$ cat src/rtl/peasant_pkg.sv
// Shared types and helpers for the iterative shift-and-add multiplier.
// The digit-count helper gives ceil(bits/digit), the number of CALC steps for a multiplier.
package peasant_pkg;

  typedef enum logic [1:0] {
    IDLE = 2'd0,
    CALC = 2'd1,
    SEND = 2'd2
  } state_t;

  localparam int LEGAL_DIGIT_BITS [3] = '{1, 2, 4};

  function automatic bit legal_digit_bits(input int d);
    legal_digit_bits = 1'b0;
    for (int i = 0; i < 3; i++)
      if (LEGAL_DIGIT_BITS[i] == d) legal_digit_bits = 1'b1;
  endfunction

  function automatic int digit_count(input int nbits, input int digit);
    return (nbits + digit - 1) / digit;
  endfunction

endpackage

$ cat src/rtl/peasant_digit_pp.sv
// Partial product of one multiplier digit (DIGIT_BITS wide) against the shifted multiplicand.
module peasant_digit_pp
  import peasant_pkg::*;
#(
  parameter int NBITS      = 20,
  parameter int DIGIT_BITS = 1
) (
  input  logic [DIGIT_BITS-1:0] digit,
  input  logic [2*NBITS-1:0]    mcand,
  output logic [2*NBITS-1:0]    pp
);

  always_comb begin
    pp = '0;
    for (int i = 0; i < DIGIT_BITS; i++)
      if (digit[i]) pp = pp + (mcand << i);
  end

endmodule

$ cat src/rtl/peasant_mul_sm.sv
// Sign-magnitude shift-and-add multiplier behind a valid/ready stream, retiring
// DIGIT_BITS multiplier bits per cycle and stopping once the multiplier is exhausted.
module peasant_mul_sm
  import peasant_pkg::*;
#(
  parameter int NBITS      = 20,
  parameter int DIGIT_BITS = 1,
  parameter int SWAP_EN    = 1
) (
  input  logic               clock,
  input  logic               reset,
  input  logic [NBITS-1:0]   A,
  input  logic [NBITS-1:0]   B,
  input  logic               iSigned,
  input  logic               iValid,
  output logic               iReady,
  output logic               oValid,
  input  logic               oReady,
  output logic [2*NBITS-1:0] result
);

  localparam int W2 = 2 * NBITS;

  generate
    if (!legal_digit_bits(DIGIT_BITS)) begin : g_bad_digit_bits
      $error("peasant_mul_sm: DIGIT_BITS must be 1, 2 or 4");
    end
  endgenerate

  // -2^(NBITS-1) negates to itself, which read unsigned is exactly its magnitude.
  function automatic logic [NBITS-1:0] magnitude(input logic [NBITS-1:0] v, input logic is_signed);
    return (is_signed && v[NBITS-1]) ? -v : v;
  endfunction

  state_t           state, state_n;
  logic             ready_n, ovalid_n, neg, neg_n, swap;
  logic [W2-1:0]    result_n, acc, acc_n, mcand, mcand_n, pp;
  logic [NBITS-1:0] mplier, mplier_n, mag_a, mag_b;

  assign mag_a = magnitude(A, iSigned);
  assign mag_b = magnitude(B, iSigned);
  assign swap  = (SWAP_EN != 0) && (mag_a > mag_b);

  peasant_digit_pp #(
    .NBITS      (NBITS),
    .DIGIT_BITS (DIGIT_BITS)
  ) u_digit_pp (
    .digit (mplier[DIGIT_BITS-1:0]),
    .mcand (mcand),
    .pp    (pp)
  );

  always_comb begin
    state_n  = state;
    ready_n  = iReady;
    ovalid_n = oValid;
    result_n = result;
    acc_n    = acc;
    mcand_n  = mcand;
    mplier_n = mplier;
    neg_n    = neg;
    case (state)
      IDLE: begin
        if (iValid && iReady) begin
          ready_n = 1'b0;
          state_n = CALC;
          neg_n   = iSigned & (A[NBITS-1] ^ B[NBITS-1]);
          acc_n   = '0;
          if (swap) begin
            mplier_n = mag_b;
            mcand_n  = {{NBITS{1'b0}}, mag_a};
          end else begin
            mplier_n = mag_a;
            mcand_n  = {{NBITS{1'b0}}, mag_b};
          end
        end else begin
          ready_n = 1'b1;
        end
      end
      CALC: begin
        if (mplier != '0) begin
          acc_n    = acc + pp;
          mplier_n = mplier >> DIGIT_BITS;
          mcand_n  = mcand << DIGIT_BITS;
        end else begin
          result_n = neg ? -acc : acc;
          ovalid_n = 1'b1;
          state_n  = SEND;
        end
      end
      SEND: begin
        if (oReady) begin
          ovalid_n = 1'b0;
          state_n  = IDLE;
        end
      end
      default: state_n = IDLE;
    endcase
  end

  always_ff @(posedge clock or negedge reset) begin
    if (!reset) begin
      state  <= IDLE;
      iReady <= 1'b0;
      oValid <= 1'b0;
      result <= '0;
      acc    <= '0;
      mcand  <= '0;
      mplier <= '0;
      neg    <= 1'b0;
    end else begin
      state  <= state_n;
      iReady <= ready_n;
      oValid <= ovalid_n;
      result <= result_n;
      acc    <= acc_n;
      mcand  <= mcand_n;
      mplier <= mplier_n;
      neg    <= neg_n;
    end
  end

endmodule

$ cat config.mk
export PLATFORM = ihp-sg13g2
export DESIGN_NAME = peasant_mul_sm
export DESIGN_NICKNAME = d
export VERILOG_FILES = /design/src/rtl/peasant_pkg.sv /design/src/rtl/peasant_digit_pp.sv /design/src/rtl/peasant_mul_sm.sv
export SDC_FILE = /design/constraint.sdc
export NUM_CORES = 1
export LEC_CHECK = 0
export BUFFER_PORTS_ARGS = -buffer_cell sg13g2_buf_2
export CAP_MARGIN = 20
export CORE_MARGIN = 20
export CORE_UTILIZATION = 50
export DETAILED_ROUTE_END_ITERATION = 16
export GPL_ROUTABILITY_DRIVEN = 1
export GPL_TIMING_DRIVEN = 0
export PLACE_DENSITY = 0.68
export SLEW_MARGIN = 15
export SYNTH_ARGS = -nofsm -noshare
export SYNTH_HDL_FRONTEND = slang
export SYNTH_SLANG_ARGS = --single-unit
$ cat constraint.sdc
create_clock -name clock -period 4.99 [get_ports clock]
set_input_delay 0.998 -clock clock [delete_from_list [all_inputs] [get_ports clock]]
set_output_delay 0.998 -clock clock [all_outputs]
set_load 0.1 [all_outputs]
==> run summary, run 1 <==
The run finished, with violations left. The clock power share is 0.183. In this run, post-CTS hold repair placed 0 buffers.

The horizontal die dimension is 250.3 µm. The library cell appearing most often on the critical path is sg13g2_buf_1. The relative slew slack is 0.8469.

The count of nets after finishing came out at 2,023. The detailed router placed around 13,000 vias in this run. The setup total negative slack is 0 ns. For this run, the number of Yosys warnings is 1.

The core region is 0.04282 mm². The largest fanout of any net on the critical path is 8. For this run, the slowest stage of the critical path takes 0.29 ns.

The data arrival time of the worst path came out at 4.77 ns. The global-route wire length before repair came out at 86.07 mm. The I/O pin count came out at 87. The clock skew is 0.02532 ns. The number of pins exceeding their max-slew limit in the final report came out at 0. The count of final setup violators came out at 0. The share of the Yosys chip area taken by registers is 0.3214. The synthesized netlist contains 31 unique library cells. The flow inserted 0 tap cells.

The share of total power in sequential cells came out at 0.317. The signed area change from the synthesized netlist to the final layout came out at 14.68%. Walking the worst path, the cells encountered are buf_2, buf_1, buf_1, buf_1, buf_1, buf_2, buf_1, buf_2, buf_1, buf_1, buf_1, buf_2, buf_1, buf_2, buf_1, buf_1, buf_1, buf_2, buf_1, buf_1, a21oi_1, o21ai_1, o21ai_1. In this run the static leakage power is 1218 nW. The reported max-cap violation count is 0.

The startpoint type of the worst setup path is a flip-flop. The post-route DRC violation count came out at 0. The checks that failed: max-fanout violations. Yosys attributes the largest share of cell area to sg13g2_dfrbpq_1 32%, sg13g2_o21ai_1 9.2%, sg13g2_xnor2_1 6.7%, sg13g2_buf_1 6.0%, sg13g2_nand2_1 5.2%. The clock tree from TritonCTS is built.

After detailed routing, the average wire length per cell comes to 28.45 µm. The uppermost layer routed is Metal5. The family with the most delay on the worst path is buffers and inverters. The total net switching power came out at about 3.1 mW. The DRC marker count from the first detailed-route iteration came out at 924. The number of global-route vias before repair is 12,440. Of the available clock period, the critical path in the final layout requires 0.9063. The master of the slowest instance on the critical path is sg13g2_buf_1. The total cell area at the placement stage came out at around 0.024 mm². The power density of the placed cells is 302.2 mW/mm². STA puts the critical path data required time at 5.23 ns.

The via-per-instance ratio is ~6.5. The total clock sinks is 145. The internal power of the cells is around 4.5 mW. For this configuration, the core starts out at a cell density of 0.5163. The worst path buffer plus inverter count came out at 20. The count of antenna diodes in the layout is 0. The routed length on Metal3 came out at 24.18 mm. The row count came out at between 50 and 60.

Clock-pin slew was measured on the worst setup and hold paths at 0.03 ns. The global placement routability congestion is 0.5187. The half-perimeter wire length of the detailed placement result came out at about 44 mm.

Entering global routing, the biggest net connects 17 pins. The detailed router put a total of about 28 mm of wire on Metal2. The total standard cell area after synthesis is 0.02210 mm².

The number of optimization iterations in the first detailed-route pass came out at 5. The share of synthesized area in the top cell type comes to 0.3214. After routing the design area is 0.02535 mm². The clock tree root buffer cell is sg13g2_buf_8. Counting along the longest clock path gives a buffer depth of 3. The count of nets left with antenna violations once routing finished came out at 0. The fill cell total of the finished layout came out at around 2,400. The number of max-fanout violations in the final report came out at 1. Of the cells placed in the final design, the portion with a size suffix greater than 1 is 0.08639. The clock tree synthesis step divided the H-tree into 5 levels. The library cell occupying the most area in the post-synthesis netlist is sg13g2_dfrbpq_1. The average size of a mapped cell is about 13 µm². The final routed wirelength across all metal layers came out at 56.64 mm.

The post-synthesis instance total is between 1,500 and 2,000. The number of antenna violations at the first check in global routing is 0. The category of the critical setup timing path is flip-flop to flip-flop. The port buffer count came out at 74. The logic gate share of total power is 0.499. Synthesis inferred 145 register bits. The net count after synthesis came out at 1,762. The all-layer global routing usage is 0.1182. The floorplan step set the die height to ~250 µm.

The tightest min-delay check is of the flip-flop to flip-flop type. The endpoint type of the worst setup path is a flip-flop. Setup repair after global routing left no endpoint under its margin. The routed length on Metal4 came out at 4.529 mm.

The number of hold violations in the final report is 0. The CTS buffer count is between 40 and 50. The floorplan step defined a die boundary enclosing 0.06263 mm². The sum of overflow across all layers after global routing is 0. The slew at the pin with the worst max-slew slack came out at 0.3840 ns. The number of gates resized after cts came out at 0.

The maximum achievable frequency came out at 221.1 MHz. The clock latency on the worst-skew pair came out at between 0.3 and 0.4 ns. Of the total power, the share spent switching nets is 0.4108.

The maximum vdd drop came out at 6.811 mV. The number of buffers added for setup after CTS is 0. For the finished layout, the period the worst path requires is between 4 and 5 ns.
[synth_stat cells, drive strengths merged]
cell and n:
nand4 29, nand2 159, o21ai 223, nor3 32
nand2b 28, xor2 58, or3 8, nor4 26
a21o 14, or2 25, buf 227, mux2 41
dfrbpq 145, or4 5, nor2b 44, a22oi 75
xnor2 102, nand3b 9, and4 4, a221oi 13
a21oi 111, inv 73, nand3 105, nor2 127
and3 6, and2 28
[path summary, 6_finish.rpt]
check	startpoint	end	slack [ns]	depth (start not counted)
worst max-delay path	mplier[0]$_DFFE_PN0P_	acc[16]$_DFFE_PN0P_	0.47	23
worst min-delay path	result[31]$_DFFE_PN0P_	result[31]$_DFFE_PN0P_	0.30	2
worst max register to register	mplier[0]$_DFFE_PN0P_	acc[16]$_DFFE_PN0P_	0.47	23
worst min register to register	result[31]$_DFFE_PN0P_	result[31]$_DFFE_PN0P_	0.30	2
max in group asynchronous	reset	result[0]$_DFFE_PN0P_	2.91	6
min in group asynchronous	reset	acc[21]$_DFFE_PN0P_	1.18	3
[power groups by stage]
stage	Combinational [mW]	Sequential (mW)	Clock (mW)
2_1_floorplan	2.16	2.97	0
3_3_place_gp	3.52	2.44	0
3_5_place_dp	3.77	2.44	0
4_1_cts	3.79	2.43	1.41
5_1_grt	4.15	2.46	1.48
6_report	3.83	2.43	1.41
[layout by cell type, fill, tap and decap left out, drive strengths merged, types with 26 or more instances in the layout]
| cell type | synthesis | routed |
|---|---|---|
| and2 | 28 | 28 |
| a22oi | 75 | 75 |
| nand2b | 28 | 28 |
| nor4 | 26 | 26 |
| buf | 227 | 486 |
| inv | 73 | 88 |
| mux2 | 41 | 41 |
| nor3 | 32 | 32 |
| dfrbpq | 145 | 145 |
| xor2 | 58 | 58 |
| nand2 | 159 | 159 |
| xnor2 | 102 | 102 |
| nand4 | 29 | 29 |
| nand3 | 105 | 105 |
| nor2 | 127 | 127 |
| a21oi | 111 | 111 |
| o21ai | 223 | 223 |
| nor2b | 44 | 44 |
[flip-flops by register name (all words and copies together), names as in the netlist]
register / count
iReady: 1
acc: 40
neg: 1
mplier: 20
mcand: 40
state: 2
result: 40
oValid: 1
[metal layers]
metal   track usage  up-vias
Metal1            -     6451
Metal2       0.2953     5952
Metal3       0.1793      553
Metal4      0.01091        6
Metal5    0.0005563        -
[worst register-to-register path, stage delays in order (launching register included)]
cell and delay, ns:
sg13g2_dfrbpq_1 0.17, sg13g2_buf_2 0.18, sg13g2_buf_1 0.15, sg13g2_buf_1 0.24, sg13g2_buf_1 0.16, sg13g2_buf_1 0.22
sg13g2_buf_2 0.16, sg13g2_buf_1 0.24, sg13g2_buf_2 0.17, sg13g2_buf_1 0.22, sg13g2_buf_1 0.18, sg13g2_buf_1 0.29
sg13g2_buf_2 0.21, sg13g2_buf_1 0.20, sg13g2_buf_2 0.14, sg13g2_buf_1 0.22, sg13g2_buf_1 0.18, sg13g2_buf_1 0.14
sg13g2_buf_2 0.21, sg13g2_buf_1 0.16, sg13g2_buf_1 0.25, sg13g2_a21oi_1 0.13, sg13g2_o21ai_1 0.11, sg13g2_o21ai_1 0.06
[cells by family after synthesis]
logic type	after synthesis	share of synthesized area
flops	145	0.3214
compound gates	436	0.1905
xor+xnor	160	0.1051
mux	41	0.03366
buf+inv	300	0.09991
simple gates	635	0.2495
[layout make-up]
type / count / area, µm² / share of cell area
Buffer: 227 / 1811 / 0.07143
Sequential cell: 145 / 7103 / 0.2802
Inverter: 73 / 397.4 / 0.01567
Clock buffer: 49 / 1504 / 0.05933
Timing Repair Buffer: 210 / 1660 / 0.06549
Clock inverter: 15 / 81.65 / 0.003221
Multi-Input combinational cell: 1272 / 12790 / 0.5047
[stage by stage]
step,setup WS [ns],hold slack [ns],instances,total power [mW],utilization
floorplan,1.546,0.2801,1717,5.129,-
global placement,1.006,0.2927,1791,5.955,0.5320
detailed placement,0.3857,0.2921,1927,6.210,0.5550
CTS,0.3634,0.3024,1991,7.627,0.5920
global route,0.09429,0.3101,1991,8.080,0.5921
finish,0.4675,0.2995,1991,7.660,0.5921
Power figures use the tool's default switching activity.
==> inputs of run 2 (changes only) <==
--- a/config.mk
+++ b/config.mk
@@ -12,7 +12,7 @@
 export DETAILED_ROUTE_END_ITERATION = 16
 export GPL_ROUTABILITY_DRIVEN = 1
 export GPL_TIMING_DRIVEN = 0
-export PLACE_DENSITY = 0.68
+export PLACE_DENSITY = 0.65
 export SLEW_MARGIN = 15
 export SYNTH_ARGS = -nofsm -noshare
 export SYNTH_HDL_FRONTEND = slang
==> run 2 against run 1 <==
  * Worst setup slack got worse by 0.11 ns
  * Sequential share of layout area about the same
  * The flow still finishes with violations (max-fanout violations)
  * Largest cell class unchanged
  * Non-clock buffer count up 1
  * Sequential power is essentially flat
  * Worst hold slack hardly changed
  * Core utilization is essentially flat
  * Clock power is essentially flat
  * Largest power group unchanged
  * Critical path depth rose by 1
  * First-iteration DRC count decreased by 5.0%
  * Register-to-register slack worse by 0.11 ns
  * Power up 0.24%
  * Design area barely moved
==> run summary, run 2 (synthesized netlist as in run 1, its figures left out) <==
Run status: complete, but fails checks (unchanged). Violations in the final reports: max-fanout violations (unchanged). The largest fanout of any net on the critical path was 8 (unchanged).

The antenna violation net count after detailed routing is 0 (unchanged). The total leakage power came out at 1211 nW (was 1218 nW). The initial core utilization came out at 0.5163 (unchanged). The horizontal die dimension came out at 250.3 µm (unchanged). The final design instance area without fill is 0.02536 mm² (was 0.02535 mm²). The number of global-route vias before repair is 12,550 (was 12,440). The clock latency on the worst-skew pair is 0.37 ns (was 0.39 ns). The post-placement setup slack came out at -0.02816 ns (was 0.3857 ns). The setup total negative slack came to 0 ns (unchanged).

The required arrival time at the worst endpoint is 5.24 ns (was 5.23 ns). The row count was 54 (unchanged). The count of nets after finishing came out at 2,024 (was 2,023). The data arrival time of the worst path was 4.88 ns (was 4.77 ns). The fraction of final layout cells with drive strength greater than 1 is 0.08785 (was 0.08639). The clock period minus worst slack is 4.636 ns (was 4.523 ns). The total cell area at the placement stage came out at 0.02377 mm² (was 0.02376 mm²). The clock slew seen by the registers of the worst setup and hold paths is 0.03 ns (about the same). The power density of the placed cells came out at 302.7 mW/mm² (was 302.2 mW/mm²).

The least setup slack across all paths after layout came to 0.3541 ns (was 0.4675 ns). The post-route DRC violation count was 0 (unchanged). The number of optimization iterations in the first detailed-route pass came out at 5 (unchanged). The maximum achievable frequency came out at 215.7 MHz (was 221.1 MHz). The total chip power is 7.678 mW (was 7.660 mW). The clock tree buffer depth came out at 3 (unchanged). The via-per-instance ratio is 6.539 (was 6.510). The number of tap cells inserted was 0 (unchanged).

The number of max-fanout violations in the final report is 1 (unchanged). The port buffer count is 74 (unchanged). Top library cells by usage in the layout, fill and taps aside: 316 x sg13g2_buf_1, 223 x sg13g2_o21ai_1, 159 x sg13g2_nand2_1 (was 318 x sg13g2_buf_1, 223 x sg13g2_o21ai_1, 159 x sg13g2_nand2_1).

The clock power share came out at 0.182 (was 0.183). The startpoint type of the worst setup path was a flip-flop (unchanged). The vertical die dimension is 250.3 µm (unchanged).

The slew at the pin with the worst max-slew slack is 0.3853 ns (was 0.3840 ns). The final routed wirelength across all metal layers is 57.29 mm (was 56.64 mm). The internal power of the cells came to 4.514 mW (was 4.512 mW).

RSZ-0062 raised after global routing: false (unchanged). The total clock sinks is 145 (unchanged). The largest net degree at the start of global routing is 17 (unchanged). The signed area change from the synthesized netlist to the final layout is 14.74% (was 14.68%). The count of hold-fix buffers inserted at cts came out at 0 (unchanged). The DRC marker count from the first detailed-route iteration is 878 (was 924). The logic gate share of total power is 0.502 (was 0.499).

The deepest level of the CTS H-tree came out at 5 (unchanged). The count of final setup violators was 0 (unchanged). The number of pins exceeding their max-slew limit in the final report is 0 (unchanged). The clock tree root buffer cell is sg13g2_buf_8 (unchanged). The global-route wire length before repair is 87.39 mm (was 86.07 mm). The endpoint type of the worst setup path was a flip-flop (unchanged). The half-perimeter wire length of the detailed placement result is 45.32 mm (was 44.43 mm).

The share of total power in sequential cells is 0.316 (was 0.317). The global placement routability congestion came out at 0.5102 (was 0.5187). The category of the critical setup timing path is flip-flop to flip-flop (unchanged). The reported max-cap violation count came out at 0 (unchanged). The switching part of the total power came out at 0.4119 (was 0.4108). The full die area was 0.06263 mm² (unchanged). The total net switching power is 3.162 mW (was 3.146 mW). The clock tree from TritonCTS is built (unchanged). The most common cell after layout, fill and taps aside is sg13g2_buf_1 (unchanged). The all-layer global routing usage came out at 0.1210 (was 0.1182). The I/O pin count is 87 (unchanged). The worst hold slack after final layout is 0.2993 ns (was 0.2995 ns). The number of hold violations in the final report is 0 (unchanged).

The sum of overflow across all layers after global routing came to 0 (unchanged). The per-cell routed wire length is 28.76 µm (was 28.45 µm). The relative slew slack came out at 0.8463 (was 0.8469).

The share of the cycle needed by the critical path after routing is 0.9290 (was 0.9063). The clock skew came out at 0.007460 ns (was 0.02532 ns). The CTS buffer count came to 49 (unchanged). The fill cell total of the finished layout came to 2,455 (was 2,442). The count of antenna diodes in the layout was 0 (unchanged). The type of the most critical hold path is flip-flop to flip-flop (unchanged). The total number of vias is 13,030 (was 12,960). The area of the core came to 0.04282 mm² (unchanged). Top Registers: acc (40), mcand (40), result (40) (unchanged). The number of antenna violations at the first check in global routing is 0 (unchanged).

The maximum vdd drop came to 5.274 mV (was 6.811 mV).
==> run 2: changes by cell type in the layout (fill, tap and decap cells not counted), sizes merged <==
| cell | delta |
|---|---|
| buf | +1 |
==> run 2: path summary, 6_finish.rpt <==
check	startpoint	to	slack [ns]	depth (start not counted)
max in group asynchronous	reset	result[15]$_DFFE_PN0P_	3.20	5
hold / removal	result[33]$_DFFE_PN0P_	result[33]$_DFFE_PN0P_	0.30	2
hold reg to reg	result[33]$_DFFE_PN0P_	result[33]$_DFFE_PN0P_	0.30	2
min in group asynchronous	reset	mcand[7]$_DFFE_PN0P_	1.16	3
setup reg to reg	mplier[0]$_DFFE_PN0P_	acc[12]$_DFFE_PN0P_	0.35	24
setup / recovery	mplier[0]$_DFFE_PN0P_	acc[12]$_DFFE_PN0P_	0.35	24
==> run 2: critical path, cell delays in order (launching register included) <==
cell             delay, ns
sg13g2_dfrbpq_1       0.17
sg13g2_buf_2          0.17
sg13g2_buf_1          0.17
sg13g2_buf_1          0.25
sg13g2_buf_1          0.17
sg13g2_buf_1          0.22
sg13g2_buf_2          0.17
sg13g2_buf_1          0.25
sg13g2_buf_2          0.16
sg13g2_buf_1          0.23
sg13g2_buf_1          0.17
sg13g2_buf_2          0.19
sg13g2_buf_2          0.17
sg13g2_buf_1          0.20
sg13g2_buf_2          0.14
sg13g2_buf_1          0.25
sg13g2_buf_1          0.19
sg13g2_buf_2          0.20
sg13g2_buf_1          0.21
sg13g2_buf_2          0.23
sg13g2_buf_1          0.16
sg13g2_buf_2          0.18
sg13g2_a21oi_1        0.09
sg13g2_o21ai_1        0.10
sg13g2_o21ai_1        0.06
==> run 2: area by class of cell <==
cell class              instances  area (µm²)  area share
multi-input cells            1272       12790      0.5044
clock inverters                15       81.65    0.003219
plain buffers                 227        1811     0.07139
flip-flops and latches        145        7103      0.2801
repair buffers                211        1673     0.06596
clock buffers                  49        1504     0.05930
inverters                      73       397.4     0.01567
==> run 2: timing repair <==
item | in CTS | in global routing
pin swaps | 0 | 0
gates resized for setup | 1 | 3
setup buffers | 0 | 0
setup endpoints to repair | 4 | 5
==> run 2: layer usage <==
metal | track usage | wire length, µm | vias to the layer above
Metal1 | - | - | 6462
Metal3 | 0.1861 | 24590 | 524
Metal4 | 0.01042 | 4558 | 9
Metal5 | 0 | 97 | -
Metal2 | 0.3005 | 28050 | 6031
==> run 2: metrics by stage <==
| step | utilization | cells |
|---|---|---|
| after floorplan | - | 1717 |
| after global placement | 0.5320 | 1791 |
| after detailed placement | 0.5552 | 1928 |
| after CTS | 0.5923 | 1992 |
| after global routing | 0.5924 | 1992 |
| final | 0.5924 | 1992 |
==> run 2: power by group through the flow <==
stage / combinational [mW] / sequential (mW) / clock [mW]
6_report: 3.85 / 2.43 / 1.40
5_1_grt: 4.17 / 2.46 / 1.46
3_5_place_dp: 3.78 / 2.44 / 0
3_3_place_gp: 3.54 / 2.44 / 0
2_1_floorplan: 2.16 / 2.97 / 0
4_1_cts: 3.81 / 2.43 / 1.40
==> inputs of run 3 (changes only) <==
--- a/config.mk
+++ b/config.mk
@@ -12,8 +12,10 @@
 export DETAILED_ROUTE_END_ITERATION = 16
 export GPL_ROUTABILITY_DRIVEN = 1
 export GPL_TIMING_DRIVEN = 0
-export PLACE_DENSITY = 0.65
+export HOLD_SLACK_MARGIN = 0.03
+export PLACE_DENSITY = 0.66
 export SLEW_MARGIN = 15
 export SYNTH_ARGS = -nofsm -noshare
 export SYNTH_HDL_FRONTEND = slang
+export SYNTH_HIERARCHICAL = 1
 export SYNTH_SLANG_ARGS = --single-unit
==> run 3 against run 2 <==
  * The flow still finishes with violations (max-fanout violations)
  * Sequential power shrank 2%
  * Critical path depth shrank 6
  * Die area shrank 5.9%
  * Combinational power shrank 24%
  * Worst setup slack gained 1.0 ns
  * Critical path type is now input port to flip-flop
==> run summary, run 3 <==
The number of pins exceeding their max-slew limit in the final report came out at 0 (unchanged). The number of buffers added for setup after CTS came out at 0 (unchanged). The largest net degree at the start of global routing is 17 (unchanged).

The DRC marker count from the first detailed-route iteration is 489 (was 878). The total chip power came out at 6.739 mW (was 7.678 mW). The port buffer count was 79 (was 74).

The share of the cycle needed by the critical path after routing came out at 0.7188 (was 0.9290). The net count after synthesis came out at 1,546 (was 1,762). Commonest cells post-synth: 163 x sg13g2_o21ai_1, 145 x sg13g2_dfrbpq_1, 128 x sg13g2_nor2_1, 123 x sg13g2_a21oi_1, 123 x sg13g2_buf_1 (was 223 x sg13g2_o21ai_1, 183 x sg13g2_buf_1, 159 x sg13g2_nand2_1, 145 x sg13g2_dfrbpq_1, 127 x sg13g2_nor2_1). The total clock sinks came out at 145 (unchanged). The least setup slack across all paths after layout is 1.403 ns (was 0.3541 ns). The largest fanout of any net on the critical path is 8 (unchanged).

The I/O pin count came out at 87 (unchanged). The row count came out at 52 (was 54). The type of the most critical hold path is flip-flop to flip-flop (unchanged). The post-route DRC violation count came out at 0 (unchanged). The full die area came out at 0.05893 mm² (was 0.06263 mm²). The average size of a mapped cell is 13.69 µm² (was 12.87 µm²).

The leading register cell type out of synthesis is sg13g2_dfrbpq_1 (unchanged). The number of global-route vias before repair came out at 11,080 (was 12,550). The total number of vias came out at 11,100 (was 13,030).

The yosys synthesis warning count is 4 (was 1). The post-placement setup slack was 1.041 ns (was -0.02816 ns). The required arrival time at the worst endpoint is 5.22 ns (was 5.24 ns). Ordered cell list for the critical path: buf_8, buf_1, or4_1, buf_4, nor4_2, buf_1, nand2_2, o21ai_1, xor2_1, xnor2_1, and4_1, a221oi_1, a21o_1, a21oi_2, buf_8, buf_1, mux2_1, o21ai_1 (was buf_2, buf_1, buf_1, buf_1, buf_1, buf_2, buf_1, buf_2, buf_1, buf_1, buf_2, buf_2, buf_1, buf_2, buf_1, buf_1, buf_2, buf_1, buf_2, buf_1, buf_2, a21oi_1, o21ai_1, o21ai_1).

The family with the most delay on the worst path is buffers and inverters (unchanged). The most common cell after layout, fill and taps aside is sg13g2_buf_1 (unchanged). The CTS buffer count came out at 49 (unchanged). The core occupancy in the finished layout was 0.5927 (was 0.5924).

The library cell appearing most often on the critical path is sg13g2_buf_1 (unchanged). The count of hold-fix buffers inserted at cts is 0 (unchanged). The share of the yosys chip area belonging to registers is 0.3456 (was 0.3214).

The clock tree root buffer cell is sg13g2_buf_8 (unchanged). The final routed wirelength across all metal layers came out at 47.40 mm (was 57.29 mm). The horizontal die dimension is 242.8 µm (was 250.3 µm).

The count of antenna diodes in the layout is 0 (unchanged). Top Registers: acc (40), mcand (40), result (40) (unchanged). The slew at the pin with the worst max-slew slack is 0.5322 ns (was 0.3853 ns). The global placement routability congestion is 0.5255 (was 0.5102). The count of nets after finishing is 1,778 (was 2,024). The clock period minus worst slack came out at 3.587 ns (was 4.636 ns). The final design instance area without fill is 0.02360 mm² (was 0.02536 mm²). The peak per-stage delay on the critical path was 0.26 ns (was 0.25 ns).

The startpoint type of the worst setup path was an input port (was flip-flop). The area of the core was 0.03982 mm² (was 0.04282 mm²). The master of the slowest instance on the critical path is sg13g2_xor2_1 (was sg13g2_buf_1). The final instance count without filler cells was 1,746 (was 1,992).

The post-synthesis instance total is 1,501 (was 1,717). The cell count after placement is 1,682 (was 1,928). The clock tree buffer depth is 3 (unchanged).

The vertical die dimension came out at 242.8 µm (was 250.3 µm). The count of final setup violators is 0 (unchanged). The relative slew slack is 0.7877 (was 0.8463). The power density of the placed cells came to 285.6 mW/mm² (was 302.7 mW/mm²). The endpoint type of the worst setup path is a flip-flop (unchanged).

The total cell area at the placement stage is 0.02201 mm² (was 0.02377 mm²). The deepest level of the CTS H-tree came out at 5 (unchanged). The per-cell routed wire length is 27.15 µm (was 28.76 µm). The category of the critical setup timing path is input port to flip-flop (was flip-flop to flip-flop). Cell types with the largest area share after synthesis: sg13g2_dfrbpq_1 35%, sg13g2_o21ai_1 7.2%, sg13g2_xnor2_1 6.9%, sg13g2_a21oi_1 5.4%, sg13g2_nor2_1 4.5% (was sg13g2_dfrbpq_1 32%, sg13g2_o21ai_1 9.2%, sg13g2_xnor2_1 6.7%, sg13g2_buf_1 6.0%, sg13g2_nand2_1 5.2%).

The antenna violation net count after detailed routing came out at 0 (unchanged). The clock latency on the worst-skew pair is 0.37 ns (about the same). Violations in the final reports: max-fanout violations (unchanged). The worst path buffer plus inverter count is 6 (was 21). The clock skew is 0.008896 ns (was 0.007460 ns).

Run status: complete, but fails checks (unchanged). The total standard cell area after synthesis was 0.02056 mm² (was 0.02210 mm²). The global-route wire length before repair came out at 72.99 mm (was 87.39 mm). The total routed wire length on the Metal2 layer came out at 23.00 mm (was 28.05 mm).

The via-per-instance ratio is 6.356 (was 6.539). The signed area change from the synthesized netlist to the final layout came to 14.80% (was 14.74%). The clock slew seen by the registers of the worst setup and hold paths came to 0.03 ns (about the same). The data arrival time of the worst path came to 3.82 ns (was 4.88 ns). The number of max-fanout violations in the final report is 1 (unchanged). The routed length on Metal4 was 1.765 mm (was 4.558 mm). The number of hold violations in the final report is 0 (unchanged).

Top library cells by usage in the layout, fill and taps aside: 225 x sg13g2_buf_1, 163 x sg13g2_o21ai_1, 145 x sg13g2_dfrbpq_1 (was 316 x sg13g2_buf_1, 223 x sg13g2_o21ai_1, 159 x sg13g2_nand2_1). The clock tree from TritonCTS is built (unchanged). The sum of overflow across all layers after global routing is 0 (unchanged). The initial core utilization came out at 0.5163 (about the same).

The all-layer global routing usage is 0.1060 (was 0.1210). The count of state elements after synthesis is 145 (unchanged). The maximum vdd drop was 7.413 mV (was 5.274 mV). The fraction of final layout cells with drive strength greater than 1 is 0.1008 (was 0.08785). The routed length on Metal3 is 22.55 mm (was 24.59 mm).

The total leakage power came out at 1136 nW (was 1211 nW). The library cell occupying the most area in the post-synthesis netlist is sg13g2_dfrbpq_1 (unchanged). The uppermost layer routed is Metal5 (unchanged). The setup total negative slack is 0 ns (unchanged).

The number of tap cells inserted came out at 0 (unchanged). The number of distinct library cell variants in the gate-level netlist after synthesis was 35 (was 31). The share of Yosys cell area claimed by the top area cell type is 0.3456 (was 0.3214).

The reported max-cap violation count came to 0 (unchanged). The maximum achievable frequency is 278.8 MHz (was 215.7 MHz). RSZ-0062 raised after global routing: false (unchanged). The number of gates resized after cts is 0 (was 1). The half-perimeter wire length of the detailed placement result came out at 38.09 mm (was 45.32 mm). The number of optimization iterations in the first detailed-route pass is 5 (unchanged). The number of antenna violations at the first check in global routing is 0 (unchanged). The most frequent cell after synthesis was sg13g2_o21ai_1 (unchanged). The worst hold slack after final layout came out at 0.2956 ns (was 0.2993 ns).
## run 3: cells by family after synthesis
group	Yosys count	share of synthesized area
AO/OA/AOI/OAI	389	0.1869
XOR/XNOR	148	0.1045
buffers and inverters	217	0.08166
flip-flops	145	0.3456
multiplexers	40	0.03672
AND/OR/NAND/NOR	562	0.2446
## run 3: cell type report
class                           instances  area (µm²)
Fill cell                            2250       16220
Multi-Input combinational cell       1139       11770
Sequential cell                       145        7103
Clock buffer                           49        1504
Timing Repair Buffer                  181        1457
Buffer                                147        1297
Inverter                               70       381.0
Clock inverter                         15       81.65
## run 3: where the power goes
group / switching (mW) / internal (mW) / total [mW]
Sequential: 0.159 / 2.23 / 2.39
Combinational: 1.94 / 1.01 / 2.94
Clock: 0.442 / 0.959 / 1.40
## run 3: worst reg2reg max path: stages, from the launching register on
cell	delay, ns
sg13g2_dfrbpq_1	0.34
sg13g2_buf_8	0.14
sg13g2_buf_1	0.14
sg13g2_and2_1	0.11
sg13g2_buf_1	0.14
sg13g2_xnor2_1	0.09
sg13g2_nor4_1	0.24
sg13g2_nand4_1	0.19
sg13g2_nor4_1	0.50
sg13g2_o21ai_1	0.17
sg13g2_and3_1	0.14
sg13g2_nor2_1	0.14
sg13g2_a221oi_1	0.15
sg13g2_nor3_2	0.22
sg13g2_a21oi_1	0.16
sg13g2_xor2_1	0.12
sg13g2_o21ai_1	0.10
## run 3: path summary, 6_finish.rpt
kind | from | to | slack (ns) | cells past startpoint
setup / recovery | B[0] | mcand[8]$_DFFE_PN0P_ | 1.40 | 18
hold / removal | mcand[39]$_DFFE_PN0P_ | mcand[39]$_DFFE_PN0P_ | 0.30 | 2
setup reg to reg | mplier[0]$_DFFE_PN0P_ | acc[36]$_DFFE_PN0P_ | 1.76 | 16
hold reg to reg | mcand[39]$_DFFE_PN0P_ | mcand[39]$_DFFE_PN0P_ | 0.30 | 2
max in group asynchronous | reset | result[15]$_DFFE_PN0P_ | 3.18 | 5
min in group asynchronous | reset | result[39]$_DFFE_PN0P_ | 1.20 | 3
## run 3: routing by layer
layer,vias to the layer above,GRT usage
Metal3,262,0.1827
Metal2,5106,0.2455
Metal5,-,0
Metal4,4,0.002222
Metal1,5726,-
